[src/rtl/goldschmidt_div_ctrl_if.sv]
// Front-end bundle for the Goldschmidt divider sequencer:
// request/operands in, status and result out.
interface goldschmidt_div_ctrl_if #(
  parameter int n  = 8,
  parameter int IW = 4
);
  logic          start;
  logic [n-1:0]  dividend;
  logic [n-1:0]  divisor;
  logic [IW-1:0] iters;
  logic          busy;
  logic          done;
  logic          err;
  logic [n-1:0]  quotient;

  modport master (
    output start,
    output dividend,
    output divisor,
    output iters,
    input  busy,
    input  done,
    input  err,
    input  quotient
  );

  modport slave (
    input  start,
    input  dividend,
    input  divisor,
    input  iters,
    output busy,
    output done,
    output err,
    output quotient
  );
endinterface

[src/rtl/goldschmidt_div_ctrl.sv]
// Goldschmidt divider sequencer: N<-N*F, D<-D*F with F=2-D,
// sharing one truncating n-bit multiplier across two cycles.
module goldschmidt_div_ctrl #(
  parameter int n  = 8,
  parameter int IW = 4
) (
  input  logic                   clk,
  input  logic                   rst_n,
  goldschmidt_div_ctrl_if.slave  bus,
  output logic [n-1:0]           mul_in1,
  output logic [n-1:0]           mul_in2,
  input  logic [n-1:0]           mul_out
);

  typedef enum logic [1:0] {
    IDLE,
    MUL_N,
    MUL_D,
    DONE
  } state_t;

  state_t        state;
  logic [n-1:0]  n_q;
  logic [n-1:0]  d_q;
  logic [n-1:0]  e_q;
  logic [IW-1:0] cnt_q;
  logic [IW-1:0] iters_q;
  logic          busy_q;
  logic          done_q;
  logic          err_q;
  logic [n-1:0]  quot_q;

  logic [n-1:0]  n_sum;
  logic [n-1:0]  d_sum;
  logic [IW-1:0] cnt_inc;
  logic          bad_ops;

  // N<D keeps both sums below 2^n, so no carry is kept
  assign n_sum   = n_q + mul_out;
  assign d_sum   = d_q + mul_out;
  assign cnt_inc = cnt_q + 1'b1;
  assign bad_ops = !bus.divisor[n-1] ||
                   (bus.dividend >= bus.divisor);

  assign bus.busy     = busy_q;
  assign bus.done     = done_q;
  assign bus.err      = err_q;
  assign bus.quotient = quot_q;

  // Steer the shared multiplier: N*E then D*E
  always_comb begin
    mul_in1 = '0;
    mul_in2 = '0;
    unique case (1'b1)
      (state == MUL_N): begin
        mul_in1 = n_q;
        mul_in2 = e_q;
      end
      (state == MUL_D): begin
        mul_in1 = d_q;
        mul_in2 = e_q;
      end
      default: ;
    endcase
  end

  // Sequencer FSM with registered status and datapath
  always_ff @(posedge clk) begin
    if (!rst_n) begin
      state   <= IDLE;
      n_q     <= '0;
      d_q     <= '0;
      e_q     <= '0;
      cnt_q   <= '0;
      iters_q <= '0;
      busy_q  <= 1'b0;
      done_q  <= 1'b0;
      err_q   <= 1'b0;
      quot_q  <= '0;
    end else begin
      case (state)
        IDLE: begin
          busy_q <= 1'b0;
          done_q <= 1'b0;
          if (bus.start) begin
            iters_q <= bus.iters;
            cnt_q   <= '0;
            err_q   <= 1'b0;
            busy_q  <= 1'b1;
            if (bad_ops) begin
              err_q  <= 1'b1;
              quot_q <= '1;
              done_q <= 1'b1;
              state  <= DONE;
            end else if (bus.iters == '0) begin
              quot_q <= bus.dividend;
              done_q <= 1'b1;
              state  <= DONE;
            end else begin
              n_q   <= bus.dividend;
              d_q   <= bus.divisor;
              e_q   <= '0 - bus.divisor;
              state <= MUL_N;
            end
          end
        end
        MUL_N: begin
          n_q   <= n_sum;
          state <= MUL_D;
        end
        MUL_D: begin
          d_q   <= d_sum;
          e_q   <= '0 - d_sum;
          cnt_q <= cnt_inc;
          if (cnt_inc == iters_q) begin
            quot_q <= n_q;
            done_q <= 1'b1;
            state  <= DONE;
          end else begin
            state <= MUL_N;
          end
        end
        DONE: begin
          busy_q <= 1'b0;
          done_q <= 1'b0;
          state  <= IDLE;
        end
        default: state <= IDLE;
      endcase
    end
  end

endmodule

[src/flat_wrapper.sv]
// flat-port wrapper written by rule: the top's interface ports become plain ports
module goldschmidt_div_ctrl_flat 
#(
  parameter int n  = 8,
  parameter int IW = 4
)
  (clk, rst_n, mul_in1, mul_in2, mul_out, bus_start, bus_dividend, bus_divisor, bus_iters, bus_busy, bus_done, bus_err, bus_quotient);
  goldschmidt_div_ctrl_if #(.n(n), .IW(IW)) bus_i ();
  input  logic clk;
  input  logic rst_n;
  output logic [n-1:0] mul_in1;
  output logic [n-1:0] mul_in2;
  input  logic [n-1:0] mul_out;
  input wire logic [$bits(bus_i.start)-1:0] bus_start;
  input wire logic [$bits(bus_i.dividend)-1:0] bus_dividend;
  input wire logic [$bits(bus_i.divisor)-1:0] bus_divisor;
  input wire logic [$bits(bus_i.iters)-1:0] bus_iters;
  output wire logic [$bits(bus_i.busy)-1:0] bus_busy;
  output wire logic [$bits(bus_i.done)-1:0] bus_done;
  output wire logic [$bits(bus_i.err)-1:0] bus_err;
  output wire logic [$bits(bus_i.quotient)-1:0] bus_quotient;
  assign bus_i.start = bus_start;
  assign bus_i.dividend = bus_dividend;
  assign bus_i.divisor = bus_divisor;
  assign bus_i.iters = bus_iters;
  assign bus_busy = bus_i.busy;
  assign bus_done = bus_i.done;
  assign bus_err = bus_i.err;
  assign bus_quotient = bus_i.quotient;
  goldschmidt_div_ctrl #(.n(n), .IW(IW)) u_core (.clk(clk), .rst_n(rst_n), .bus(bus_i), .mul_in1(mul_in1), .mul_in2(mul_in2), .mul_out(mul_out));
endmodule
[config.mk]
export PLATFORM = ihp-sg13g2
export DESIGN_NAME = goldschmidt_div_ctrl_flat
export DESIGN_NICKNAME = d
export VERILOG_FILES = /design/src/rtl/goldschmidt_div_ctrl_if.sv /design/src/rtl/goldschmidt_div_ctrl.sv /design/src/flat_wrapper.sv
export SDC_FILE = /design/constraint.sdc
export NUM_CORES = 1
export LEC_CHECK = 0
export BUFFER_PORTS_ARGS = -buffer_cell sg13g2_buf_2
export CORE_MARGIN = 22
export CORE_UTILIZATION = 30
export DETAILED_ROUTE_END_ITERATION = 8
export GPL_TIMING_DRIVEN = 0
export PLACE_DENSITY_LB_ADDON = 0.25
export SLEW_MARGIN = 20
export SYNTH_ARGS = -nofsm -noshare
export SYNTH_HDL_FRONTEND = slang
export SYNTH_SLANG_ARGS = --single-unit
[constraint.sdc]
create_clock -name clk -period 2.5 [get_ports clk]
set_clock_uncertainty 0.1 [all_clocks]
set_input_delay 0.125 -clock clk [delete_from_list [all_inputs] [get_ports clk]]
set_output_delay 0.125 -clock clk [all_outputs]
set_load 0.05 [all_outputs]
## After elaboration in Yosys (flattened, before gate mapping)

Cells that the tools add are included.

| operators by class | value |
|---|---|
| add/sub/neg operators | 5 |
| $mul | 0 |
| div/mod/pow operators | 0 |
| $lt $le $gt $ge | 1 |
| eq/ne operators | 9 |
| shift-type cells | 0 |
| mux-type cells | 34 |
| bitwise operators | 0 |
| reduce and logical (&&, ||, !) cells | 15 |

Operators with widths:

| kind | count |
|---|---|
| $mux W8 | 14 |
| $pmux W8 S2 | 5 |
| $add A8 B8 Y8 | 2 |
| $sub A1 B8 Y8 const A | 2 |
| $reduce_and A4 Y1 | 3 |
| $ge A8 B8 Y1 | 1 |
| $mux W2 | 4 |
| $ne A2 B2 Y1 const B | 4 |
| $pmux W2 S4 | 1 |
| $pmux W4 S2 | 1 |
| $mux W1 | 6 |
| $reduce_and A2 Y1 | 3 |
| $reduce_bool A2 Y1 | 3 |
| $add A4 B1 Y4 const B | 1 |
| $eq A2 B2 Y1 const B | 2 |
| $eq A4 B4 Y1 | 1 |
| $logic_not A4 Y1 | 1 |
| $mux W4 | 1 |
| $ne A3 B1 Y1 const B | 1 |
| $pmux W1 S3 | 1 |
| $reduce_bool A3 Y1 | 1 |
| $eq A2 B1 Y1 const B | 1 |
| $logic_not A2 Y1 | 1 |
| $pmux W1 S2 | 1 |
| 3 further kinds | 3 |

| storage, ports and cells | value |
|---|---|
| register bits after elaboration | 45 |
| bits in latches | 0 |
| memory bits (writable) | 0 |
| bits in read-only memories | 0 |
| input bits | 31 |
| output and inout bits | 27 |
| word-level logic and storage cells | 74 |
| memories | 0 |

## Logic depth before layout (Yosys ltp)

Gate-level depths: netlist (run 1).

| depth | value |
|---|---|
| depth after elaboration | 5 |
| mapped depth | 10 |
| depth with buffers taken out | 8 |

## Least setup slack after synthesis (run 1)

OpenSTA, ideal clock, no wires.

| timing | value |
|---|---|
| path kind | reg-to-reg |
| from | register u_core.state[1] |
| to | register u_core.e_q[7] |
| library setup time | 122 ps |
| arrival time | 1,389 ps |
| required time | 2,278 ps |
| setup slack | 889 ps |
| cell stages (with the launch flop) | 10 |
| buffers on the path | 1 |
| clock period less this slack | 1,611 ps |
| cells stage by stage | dfrbpq_1 -> nor2b_2 -> buf_4 -> nand2_2 -> a221oi_1 -> and3_2 -> nand4_1 -> or3_1 -> xnor2_1 -> a21oi_2 |

| on the way | value |
|---|---|
| cells in the longest elaborated chain, start to end | 3 |
| elaborated cells between the ends (all ways) | 8 |
| classes of those cells | eq/ne: 4; mux: 1; reduce/logical: 3 |

Ends and longest elaborated chain:

| item | RTL line | RTL |
|---|---|---|
| start, declared | goldschmidt_div_ctrl.sv:22 | `state_t state;` |
| start signal, assigned | goldschmidt_div_ctrl.sv:70 | `state <= IDLE;` |
| start signal, assigned | goldschmidt_div_ctrl.sv:94 | `state <= DONE;` |
| start signal, assigned | goldschmidt_div_ctrl.sv:98 | `state <= DONE;` |
| $eq A2 B2 Y1 or $logic_not A2 Y1 (tied branches) | goldschmidt_div_ctrl.sv:81 | `case (state)` |
| $reduce_bool A2 Y1 (no line) or $ne A2 B2 Y1 (tied branches) | - |  |
| $reduce_and A4 Y1 (no line) | - |  |
| end signal, assigned | goldschmidt_div_ctrl.sv:102 | `e_q <= '0 - bus.divisor;` |
| end signal, assigned | goldschmidt_div_ctrl.sv:113 | `e_q <= '0 - d_sum;` |
| end, declared | goldschmidt_div_ctrl.sv:25 | `logic [n-1:0] e_q;` |

Parallel ways exist; a longest one is shown, timed or not.
A chain may end at the register's enable or synchronous reset.

## Final worst setup path (run 1)

| timing | value |
|---|---|
| from | register u_core.state[0] |
| to | register u_core.e_q[7] |

The elaborated chain is that of the path after synthesis.

==> results by group, run 1 <==
Global routing
  – Vias in the first global route: 3524
  – Antenna violations before repair: 0
  – Tot GR Track Use: 0.0617
  – First-pass GRT wire length: 24.4 mm
  – Gr ovfl total: 0
  – Largest net degree at the start of global routing: 9

Power and ir drop
  – Clk pwr share: 0.232
  – Flop pwr share: 0.525
  – Internal Power: 1.50 mW
  – Sw Share: 0.263
  – NetSw: between 0.5 and 0.6 mW
  – Static leakage: around 800 nW
  – PD cells: 278 nW/um2
  – Combinational share of power: 0.243
  – Peak supply drop: 3.02 mV

Worst setup path
  – Crit path launch type: flop
  – RR Startpoint: u_core.state[0]$_SDFFE_PN0P_
  – Critical Path AT: slightly above 2 ns
  – R2R cell count: 10
  – Critical setup path kind: reg -> reg
  – Critical R2R Capture: u_core.e_q[7]$_SDFFE_PN0P_
  – FF-to-FF setup slack: 0.40 ns
  – CP required: about 2.5 ns
  – Max FO, Critical Path: 8
  – Critical path endpoint category: flop

Cells and area
  – Multi-input logic area: between 3000 and 4000 um2
  – Antenna Cells: 0
  – Area delta synth->final: 18.3%
  – Final net count: 612
  – Fillers: 1356
  – Sequential Area: 2160 um2
  – Share of layout cells above drive strength 1: 0.129
  – Final Non-Filler Cells: 583

Detailed routing
  – Wirelength per Cell: approximately 27 um
  – Residual DRC: 0
  – DRT Wirelength: between 15 and 20 mm
  – Detail Route Antenna Nets: 0
  – Routed via count: 3447
  – Drt initial violations: 237
  – Via/cell ratio: about 5.9
  – Drt first pass iters: 4

Timing
  – Max-fanout violation count: 0
  – Unrepaired setup endpoints after global routing: no
  – Worst Max-Slew Pin Slew: between 0.5 and 0.6 ns
  – Max Fclk: 477 MHz
  – Post-layout min period: around 2.1 ns
  – Final Hold Fails: 0
  – Post-route setup slack: 0.403 ns
  – Slew Viols, Final: 0
  – Total negative slack: 0 ns
  – Slew margin rel.: 0.800
  – # setup viols final: 0
  – Final period utilization: 0.839

Synthesis
  – Sequential share of the synthesized area: 0.348
  – Post-Synthesis Cells: 458
  – Synthesized flop and latch total: 44
  – Largest cells by area after synthesis: dfrbpq_1, nand2_1, xnor2_1
  – Main synth FF type: dfrbpq_1
  – Synth top area share: 0.348
  – Mapped cell area: 6190 um2
  – Synth warnings: 1
  – Cell variety after synth: 36
  – Synthesized area per cell: 13.5 um2
  – Top post-synthesis cells by count: nand2_1, dfrbpq_1, inv_1, a21oi_1, nor2_1
  – Cell accounting for the most synthesized area: dfrbpq_1
  – Most common cell in the synthesized netlist: nand2_1

Placement
  – Setup WS pre-CTS: about 0.30 ns
  – Final HPWL from detailed placement: between 10 and 15 mm
  – Placed Instances: 570
  – Port Buffer Count: 48
  – GPL Wtd Cong: about 0.50

Clocking
  – CTS tree: done
  – Root buffer cell: buf_8
  – Clock latency on the worst-skew pair: 0.18 ns
  – CTS Buf Count: 9
  – H-tree levels: 3
  – CTS resizes: 0
  – Cts-stage hold buffer count: 0
  – Clock-pin slew on the worst setup and hold paths: around 0.030 ns
  – Clock buffer depth: 2
  – Post-CTS Setup Repair Bufs: 0
  – Clock sinks: 44

Floorplan
  – Starting Density: 0.308
  – # Taps: 0
  – Row cnt: 37
  – Core Box Area: 20100 um2
  – Die area: 35200 um2
  – # IOs: 58
  – Chip Height: 188 um
  – Die X: 188 um

Min path
  – Hold path startpoint: bus_iters[2]
  – Worst Hold Class: in -> reg
  – Worst hold path endpoint: u_core.iters_q[2]$_SDFFE_PN0P_
  – Hold Path Cell Cnt: 3

Outcome
  – Status: completed

Job
  – Max cap viols: 0
[worst max-delay path by stage]
stage,cells after the start,startpoint,end
after floorplan,9,u_core.state[1]$_SDFFE_PN0P_,u_core.e_q[7]$_SDFFE_PN0P_
after global placement,9,bus_divisor[0],u_core.bus.quotient[1]$_SDFFE_PN0P_
after detailed placement,13,bus_divisor[0],u_core.e_q[1]$_SDFFE_PN0P_
after CTS,9,u_core.state[0]$_SDFFE_PN0P_,mul_in1[4]
after global routing,9,u_core.state[0]$_SDFFE_PN0P_,mul_in1[4]
final,10,u_core.state[0]$_SDFFE_PN0P_,u_core.e_q[7]$_SDFFE_PN0P_
[sequential cells by signal, indices dropped and copies added, names as in the netlist]
| register | flops |
|---|---|
| u_core.bus.done | 1 |
| u_core.e_q | 8 |
| u_core.bus.err | 1 |
| u_core.n_q | 8 |
| u_core.bus.busy | 1 |
| u_core.bus.quotient | 8 |
| u_core.d_q | 7 |
| u_core.iters_q | 4 |
| u_core.cnt_q | 4 |
| u_core.state | 2 |
[layout by cell type (no fill, tap or decap), types with 23 or more instances in the layout]
| cell | instances |
|---|---|
| inv_1 | 40 |
| dfrbpq_1 | 44 |
| nor2_1 | 28 |
| buf_2 | 54 |
| nand2b_1 | 23 |
| buf_1 | 45 |
| a21oi_1 | 33 |
| tiehi | 44 |
| a22oi_1 | 26 |
| nand2_1 | 55 |
[power by group through the flow]
stage / Clock [mW] / Combinational (mW) / Sequential (mW)
2_1_floorplan: 0 / 0.320 / 1.10
3_3_place_gp: 0 / 0.471 / 1.08
3_5_place_dp: 0 / 0.493 / 1.08
4_1_cts: 0.487 / 0.496 / 1.07
5_1_grt: 0.514 / 0.546 / 1.07
6_report: 0.473 / 0.494 / 1.07
[cell families (layout without fill, tap and decap cells)]
logic type	Yosys count	count (layout)	synth area share
simple gates	197	197	0.279
compound gates	105	105	0.180
buf+inv	71	153	0.0897
flops	44	44	0.348
xor+xnor	27	27	0.0633
mux	13	13	0.0381
other cells	1	44	0.00117
[cell type report]
type                       count  area share
clock buffer                   9      0.0290
timing repair buffer          69      0.0803
clock inverter                 4     0.00297
multi-input combinational    342       0.474
tie                           44      0.0436
buffer                        35      0.0490
inverter                      36      0.0268
sequential                    44       0.294
[stage by stage]
step / area (um2) / util / power (mW) / hold slack (ns)
floorplan: 6500 / - / 1.42 / 0.134
global placement: 6940 / 0.346 / 1.55 / 0.190
detailed placement: 7090 / 0.353 / 1.57 / 0.192
CTS: 7320 / 0.365 / 2.05 / 0.0211
global route: 7320 / 0.365 / 2.13 / 0.0304
finish: 7320 / 0.365 / 2.04 / 0.0325
[critical path, stage by stage (launching register included)]
cell      delay [ns]
dfrbpq_1        0.22
buf_8           0.10
buf_1           0.17
nand2b_1        0.16
nand2b_1        0.11
a221oi_1        0.25
and3_2          0.22
nand4_1         0.25
or3_1           0.22
xnor2_1         0.11
a21oi_2         0.07
[layer usage]
| layer | global-route usage | routed length (um) | part of all wire | vias to the layer above |
|---|---|---|---|---|
| Metal5 | 0 | 31 | 0.0019 | - |
| Metal3 | 0.0916 | 6590 | 0.41 | 101 |
| Metal1 | - | - | - | 1811 |
| Metal2 | 0.162 | 8530 | 0.54 | 1531 |
| Metal4 | 0.00151 | 775 | 0.049 | 4 |
Note: power is estimated with default switching activity, not from simulation.
==> run 2: changes to the inputs <==
Settings changed: ABC_AREA set to 1.
Clock period 2.5 ns to 1.86 ns, I/O delays scaled along.
==> run 2 against run 1 <==
Register-to-register slack lost 0.24 ns. Synthesized cell count fell by 11%. Synthesized area is 14% lower. Via count fell by 16%. Count of clock-buffer cells in the layout did not move. Sequential share of layout area grew 2.6 points. Clock power shrank 14%. Wire length down 21%. Hold slack lost 0.023 ns. Core utilization up 1.9 points. Combinational power grew 37%. Flip-flop and latch count is the same. Critical path type is now reg -> out. Largest cell class unchanged.
==> results by group, run 2 <==
Floorplan
  – Chip Height: 177 um
  – Starting Density: 0.303
  – Die area: 31500 um2
  – Die X: between 150 and 200 um
  – # IOs: 58
  – Core Box Area: around 18000 um2
  – Row cnt: 35
  – # Taps: 0

Clocking
  – Clock-pin slew on the worst setup and hold paths: 0.05 ns
  – Root buffer cell: buf_4
  – CTS Buf Count: 9
  – Clock latency on the worst-skew pair: 0.24 ns
  – CTS tree: done
  – Clock sinks: 44
  – Clock buffer depth: 2
  – H-tree levels: 3

Worst setup path
  – R2R cell count: 10
  – Cell family with most CP delay: buffers and inverters
  – Crit path top cell by count: buf_8
  – RR Startpoint: u_core.cnt_q[0]$_SDFFE_PN0P_
  – FF-to-FF setup slack: between 0.15 and 0.2 ns
  – Critical Path AT: 1.56 ns
  – Critical setup path kind: reg -> out
  – Crit-path slowest cell: dfrbpq_2
  – Slowest stage delay, CP: 0.21 ns
  – CP required: 1.67 ns
  – Crit path launch type: flop
  – Max FO, Critical Path: 8
  – WP buf/inv: 9
  – Critical R2R Capture: u_core.bus.quotient[7]$_SDFFE_PN0P_
  – CP Cell Sequence: inv_2, nor2_2, buf_8, buf_2, buf_8, buf_2, buf_8, buf_4, buf_8, nand2_1, o21ai_1, buf_4
  – Critical path endpoint category: output pin

Cells and area
  – Area delta synth->final: 26.5%
  – Final net count: 579
  – Fillers: 1167
  – Commonest non-fill, non-tap cell in the layout: inv_1
  – Commonest non-fill, non-tap cells in the layout: inv_1, buf_2, nand2_1
  – Share of layout cells above drive strength 1: 0.198
  – Antenna Cells: 0
  – Fin util: 0.384

Synthesis
  – Largest cells by area after synthesis: dfrbpq_1, a21oi_1, o21ai_1
  – Synth warnings: 1
  – Main synth FF type: dfrbpq_1
  – Post-Synthesis Cells: 406
  – Synthesized flop and latch total: 44
  – Cell accounting for the most synthesized area: dfrbpq_1
  – Synthesized area per cell: approximately 13 um2
  – Cell variety after synth: 29
  – Most common cell in the synthesized netlist: inv_1
  – Mapped cell area: 5340 um2
  – Synth top area share: 0.404
  – Top post-synthesis cells by count: inv_1, nand2_1, a21oi_1, o21ai_1, dfrbpq_1
  – Sequential share of the synthesized area: 0.404

Timing
  – Worst Max-Slew Pin Slew: approximately 0.4 ns
  – Final period utilization: 0.942
  – Post-layout min period: 1.75 ns
  – Slew margin rel.: 0.838
  – # setup viols final: 0
  – Slew Viols, Final: 0
  – Final Hold Fails: 0
  – Max-fanout violation count: 0
  – Max Fclk: 571 MHz
  – Unrepaired setup endpoints after global routing: no
  – Total negative slack: 0 ns

Placement
  – Final HPWL from detailed placement: about 11 mm
  – GPL Wtd Cong: 0.486
  – Port Buffer Count: 57

Power and ir drop
  – Peak supply drop: approximately 6.5 mV
  – PD cells: between 300 and 400 nW/um2
  – Static leakage: ~700 nW

Job
  – Max cap viols: 0

Min path
  – Hold path startpoint: bus_dividend[6]
  – Worst Hold Class: in -> reg
  – Hold Path Cell Cnt: 3
  – Worst hold path endpoint: u_core.n_q[6]$_SDFFE_PN0P_

Global routing
  – First-pass GRT wire length: about 19 mm
  – Vias in the first global route: 2980
  – Largest net degree at the start of global routing: 9
  – Gr ovfl total: 0
  – Antenna violations before repair: 0
  – Tot GR Track Use: 0.0547

Detailed routing
  – Detail Route Antenna Nets: 0
  – Drt first pass iters: 4
  – Drt initial violations: 149
  – Routed via count: 2888
  – Residual DRC: 0
  – Wirelength per Cell: between 20 and 25 um
  – DRT Wirelength: 12.6 mm
  – Via/cell ratio: 5.25

Outcome
  – Status: completed
run 2: cells by family (layout without fill, tap and decap cells):
logic type      count (synthesis)  count (layout)  synth area share
xor+xnor                       32              32            0.0871
compound gates                123             123             0.219
buf+inv                        79             180            0.0918
simple gates                  127             127             0.197
flops                          44              44             0.404
other cells                     1              44           0.00136
run 2: cell type report:
| class | count | area (um2) | share of cell area |
|---|---|---|---|
| timing repair buffer | 88 | 927 | 0.137 |
| multi-input combinational | 282 | 2690 | 0.399 |
| tie | 44 | 319 | 0.0473 |
| sequential | 44 | 2160 | 0.320 |
| clock buffer | 9 | 131 | 0.0193 |
| inverter | 66 | 368 | 0.0546 |
| clock inverter | 4 | 21.8 | 0.00322 |
| buffer | 13 | 132 | 0.0196 |
run 2: how the worst max path moves through the flow:
stage	slack (ns)	to	cells past startpoint	startpoint
floorplan	0.42	mul_in2[4]	6	u_core.state[1]$_SDFFE_PN0P_
global placement	0.03	mul_in1[5]	8	u_core.state[1]$_SDFFE_PN0P_
detailed placement	-0.35	mul_in1[6]	12	u_core.state[1]$_SDFFE_PN0P_
CTS	0.003	mul_in1[6]	12	u_core.state[1]$_SDFFE_PN0P_
global route	0.002	u_core.bus.quotient[5]$_SDFFE_PN0P_	11	u_core.cnt_q[1]$_SDFFE_PN0P_
finish	0.11	mul_in1[6]	12	u_core.state[1]$_SDFFE_PN0P_
run 2: timing repair:
item	CTS	global route
pin swaps	1	3
endpoints found under the hold margin	10	0
gates cloned	0	0
resized for setup	17	12
endpoints found under the setup margin	22	21
setup buffers	1	6
hold buffers	9	0
run 2: per-layer routing:
layer	track usage	up-vias	wire, um
Metal5	0	-	0
Metal4	0.00175	0	552
Metal3	0.0832	74	5460
Metal2	0.141	1225	6580
Metal1	-	1589	-
run 2: worst min-delay path, stage by stage:
cell     delay [ns]
buf_2          0.07
a22oi_1        0.08
a21oi_1        0.07
run 2: report_power, final:
group | internal [mW] | switching (mW)
clock network | 0.184 | 0.222
logic | 0.257 | 0.422
registers | 1.42 | 0.0487
run 2: stage by stage:
| step | cell area (um2) | std cells | power, mW | worst slack (ns) | hold WS, ns |
|---|---|---|---|---|---|
| after CTS | 6660 | 544 | 2.56 | 0.00266 | 0.000513 |
| after detailed placement | 6270 | 521 | 2.12 | -0.352 | 0.179 |
| after floorplan | 5650 | 449 | 1.92 | 0.419 | 0.118 |
| after global routing | 6750 | 550 | 2.68 | 0.00169 | 0.0137 |
| after global placement | 6170 | 506 | 2.09 | 0.0257 | 0.178 |
| final | 6750 | 550 | 2.56 | 0.108 | 0.00906 |
==> run 3: changes to the inputs <==
Settings changed: CTS_BUF_LIST set to sg13g2_buf_8.
==> run 3 against run 2 <==
Register-to-register slack about the same. Hold slack better by 0.021 ns. Largest cell class unchanged. Sequential share of layout area up 0.53 points. Non-clock buffer count fell by 12. Cell area is 1.7% lower. Critical endpoint is now mul_in2[5]. Core utilization decreased by 0.66 points. Critical path type unchanged. Die area unchanged. Cell count fell by 2.2%.
==> results by group, run 3 (same netlist as run 2, synthesis figures left out) <==
Cells and area
  – Fillers: about 1200
  – Sequential Area: 2160 um2
  – Share of layout cells above drive strength 1: 0.195
  – Area delta synth->final: 24.3%
  – Multi-input logic area: between 2000 and 3000 um2
  – Antenna Cells: 0
  – Commonest non-fill, non-tap cells in the layout: inv_1, buf_2, nand2_1
  – Fin util: 0.377
  – Commonest non-fill, non-tap cell in the layout: inv_1
  – Final Non-Filler Cells: 538
  – Final net count: 567

Timing
  – Slew Viols, Final: 0
  – # setup viols final: 0
  – Final period utilization: 0.935
  – Slew margin rel.: 0.844
  – Unrepaired setup endpoints after global routing: no
  – Total negative slack: 0 ns
  – Final Hold Fails: 0
  – Max-fanout violation count: 0
  – Max Fclk: 575 MHz
  – Post-layout min period: 1.74 ns
  – Worst Max-Slew Pin Slew: 0.392 ns

Worst setup path
  – WP buf/inv: 8
  – CP Cell Sequence: inv_2, nor2_2, buf_8, buf_2, buf_8, buf_2, buf_8, nor2_1, buf_2, nor2b_1, buf_2
  – Critical Path AT: around 1.6 ns
  – Crit-path slowest cell: buf_2
  – Critical path endpoint category: output pin
  – R2R cell count: 10
  – RR Startpoint: u_core.cnt_q[0]$_SDFFE_PN0P_
  – Critical setup path kind: reg -> out
  – Max FO, Critical Path: 8
  – CP required: 1.67 ns
  – Worst path depth: 11
  – Crit path launch type: flop
  – Slowest stage delay, CP: roughly 0.21 ns
  – CP startpoint: u_core.state[1]$_SDFFE_PN0P_
  – Crit path top cell by count: buf_2
  – Cell family with most CP delay: buffers and inverters

Global routing
  – First-pass GRT wire length: 18.8 mm
  – Tot GR Track Use: 0.0544
  – Vias in the first global route: 2948
  – Antenna violations before repair: 0
  – Gr ovfl total: 0
  – Largest net degree at the start of global routing: 9

Detailed routing
  – Metal4 Wirelength: 408 um
  – Wirelength per Cell: between 20 and 25 um
  – Drt first pass iters: 4
  – Residual DRC: 0
  – Via/cell ratio: 5.36
  – DRT Wirelength: 12.4 mm
  – Drt initial violations: roughly 150
  – Metal3 wire len: 5.44 mm
  – WL Metal2: 6.55 mm
  – Routed via count: 2886
  – Detail Route Antenna Nets: 0

Floorplan
  – Row cnt: 35
  – Starting Density: 0.303
  – # Taps: 0
  – Chip Height: about 180 um
  – Die area: 31500 um2
  – # IOs: 58
  – Die X: 177 um
  – Core Box Area: 17600 um2

Clocking
  – Clock sinks: 44
  – Cts-stage hold buffer count: 0
  – Clock buffer depth: 2
  – Clock-pin slew on the worst setup and hold paths: 0.03 ns
  – Clock latency on the worst-skew pair: 0.18 ns
  – CTS Buf Count: 9
  – Root buffer cell: buf_8
  – H-tree levels: 3
  – CTS tree: done

Placement
  – Port Buffer Count: 57
  – Final HPWL from detailed placement: 10.5 mm
  – Placed Instances: 521
  – GPL Wtd Cong: 0.486

Outcome
  – Status: completed

Power and ir drop
  – Peak supply drop: 6.45 mV
  – PD cells: 414 nW/um2
  – Static leakage: a little over 700 nW

Min path
  – Hold path startpoint: bus_iters[0]
  – Worst Hold Class: in -> reg
  – Hold Path Cell Cnt: 3

Job
  – Max cap viols: 0
-- run 3: cell count changes in the layout (fill, tap and decap cells not counted) --
cell | before | now
buf_8 | 5 | 13
dfrbpq_1 | 42 | 43
dlygate4sd3_1 | 9 | 0
dfrbpq_2 | 2 | 1
nor2_1 | 25 | 26
nor2_2 | 6 | 5
buf_4 | 17 | 7
buf_1 | 21 | 20
-- run 3: layer usage --
| metal | vias to the layer above | track usage | part of all wire |
|---|---|---|---|
| Metal1 | 1568 | - | - |
| Metal2 | 1252 | 0.138 | 0.53 |
| Metal3 | 60 | 0.0851 | 0.44 |
| Metal4 | 6 | 0.000728 | 0.033 |
| Metal5 | - | 0 | 0.00056 |
-- run 3: where the power goes --
part	total, mW	switching [mW]	internal, mW
Combinational	0.657	0.419	0.238
Sequential	1.48	0.0490	1.43
Clock	0.616	0.253	0.362
Total	2.75	0.721	2.03
-- run 3: final cells by class --
cell class,instances,share of cell area
multi-input cells,282,0.405
flip-flops and latches,44,0.325
repair buffers,76,0.112
inverters,66,0.0555
tie cells,44,0.0481
clock buffers,9,0.0320
plain buffers,13,0.0191
clock inverters,4,0.00328
-- run 3: repair_timing --
| item | CTS | global route |
|---|---|---|
| gates cloned | 0 | 0 |
| setup buffers | 1 | 3 |
| pin swaps | 1 | 3 |
| gates resized for setup | 15 | 7 |
| endpoints found under the setup margin | 21 | 19 |
-- run 3: worst reg2reg max path, stage delays in order, from the launching register on --
cell	delay [ns]
dfrbpq_1	0.25
nand3_1	0.16
xor2_1	0.18
xnor2_1	0.12
nand4_1	0.19
a21oi_2	0.12
nand2_2	0.06
buf_4	0.08
buf_1	0.14
o21ai_1	0.13
a21oi_1	0.05
-- run 3: metrics by stage --
step	area (um2)	setup slack, ns	total power [mW]	hold WS, ns
CTS	6580	0.0145	2.76	0.0165
finish	6640	0.121	2.75	0.0297
global route	6640	0.00165	2.87	0.0220
global placement	6170	0.0257	2.09	0.178
detailed placement	6270	-0.352	2.12	0.179
floorplan	5650	0.419	1.92	0.118
-- run 3: final timing paths --
kind / slack (ns) / end
min: 0.03 / u_core.iters_q[0]$_SDFFE_PN0P_
min reg2reg: 0.18 / u_core.bus.quotient[6]$_SDFFE_PN0P_
max reg2reg: 0.17 / u_core.bus.quotient[7]$_SDFFE_PN0P_
max: 0.12 / mul_in2[5]
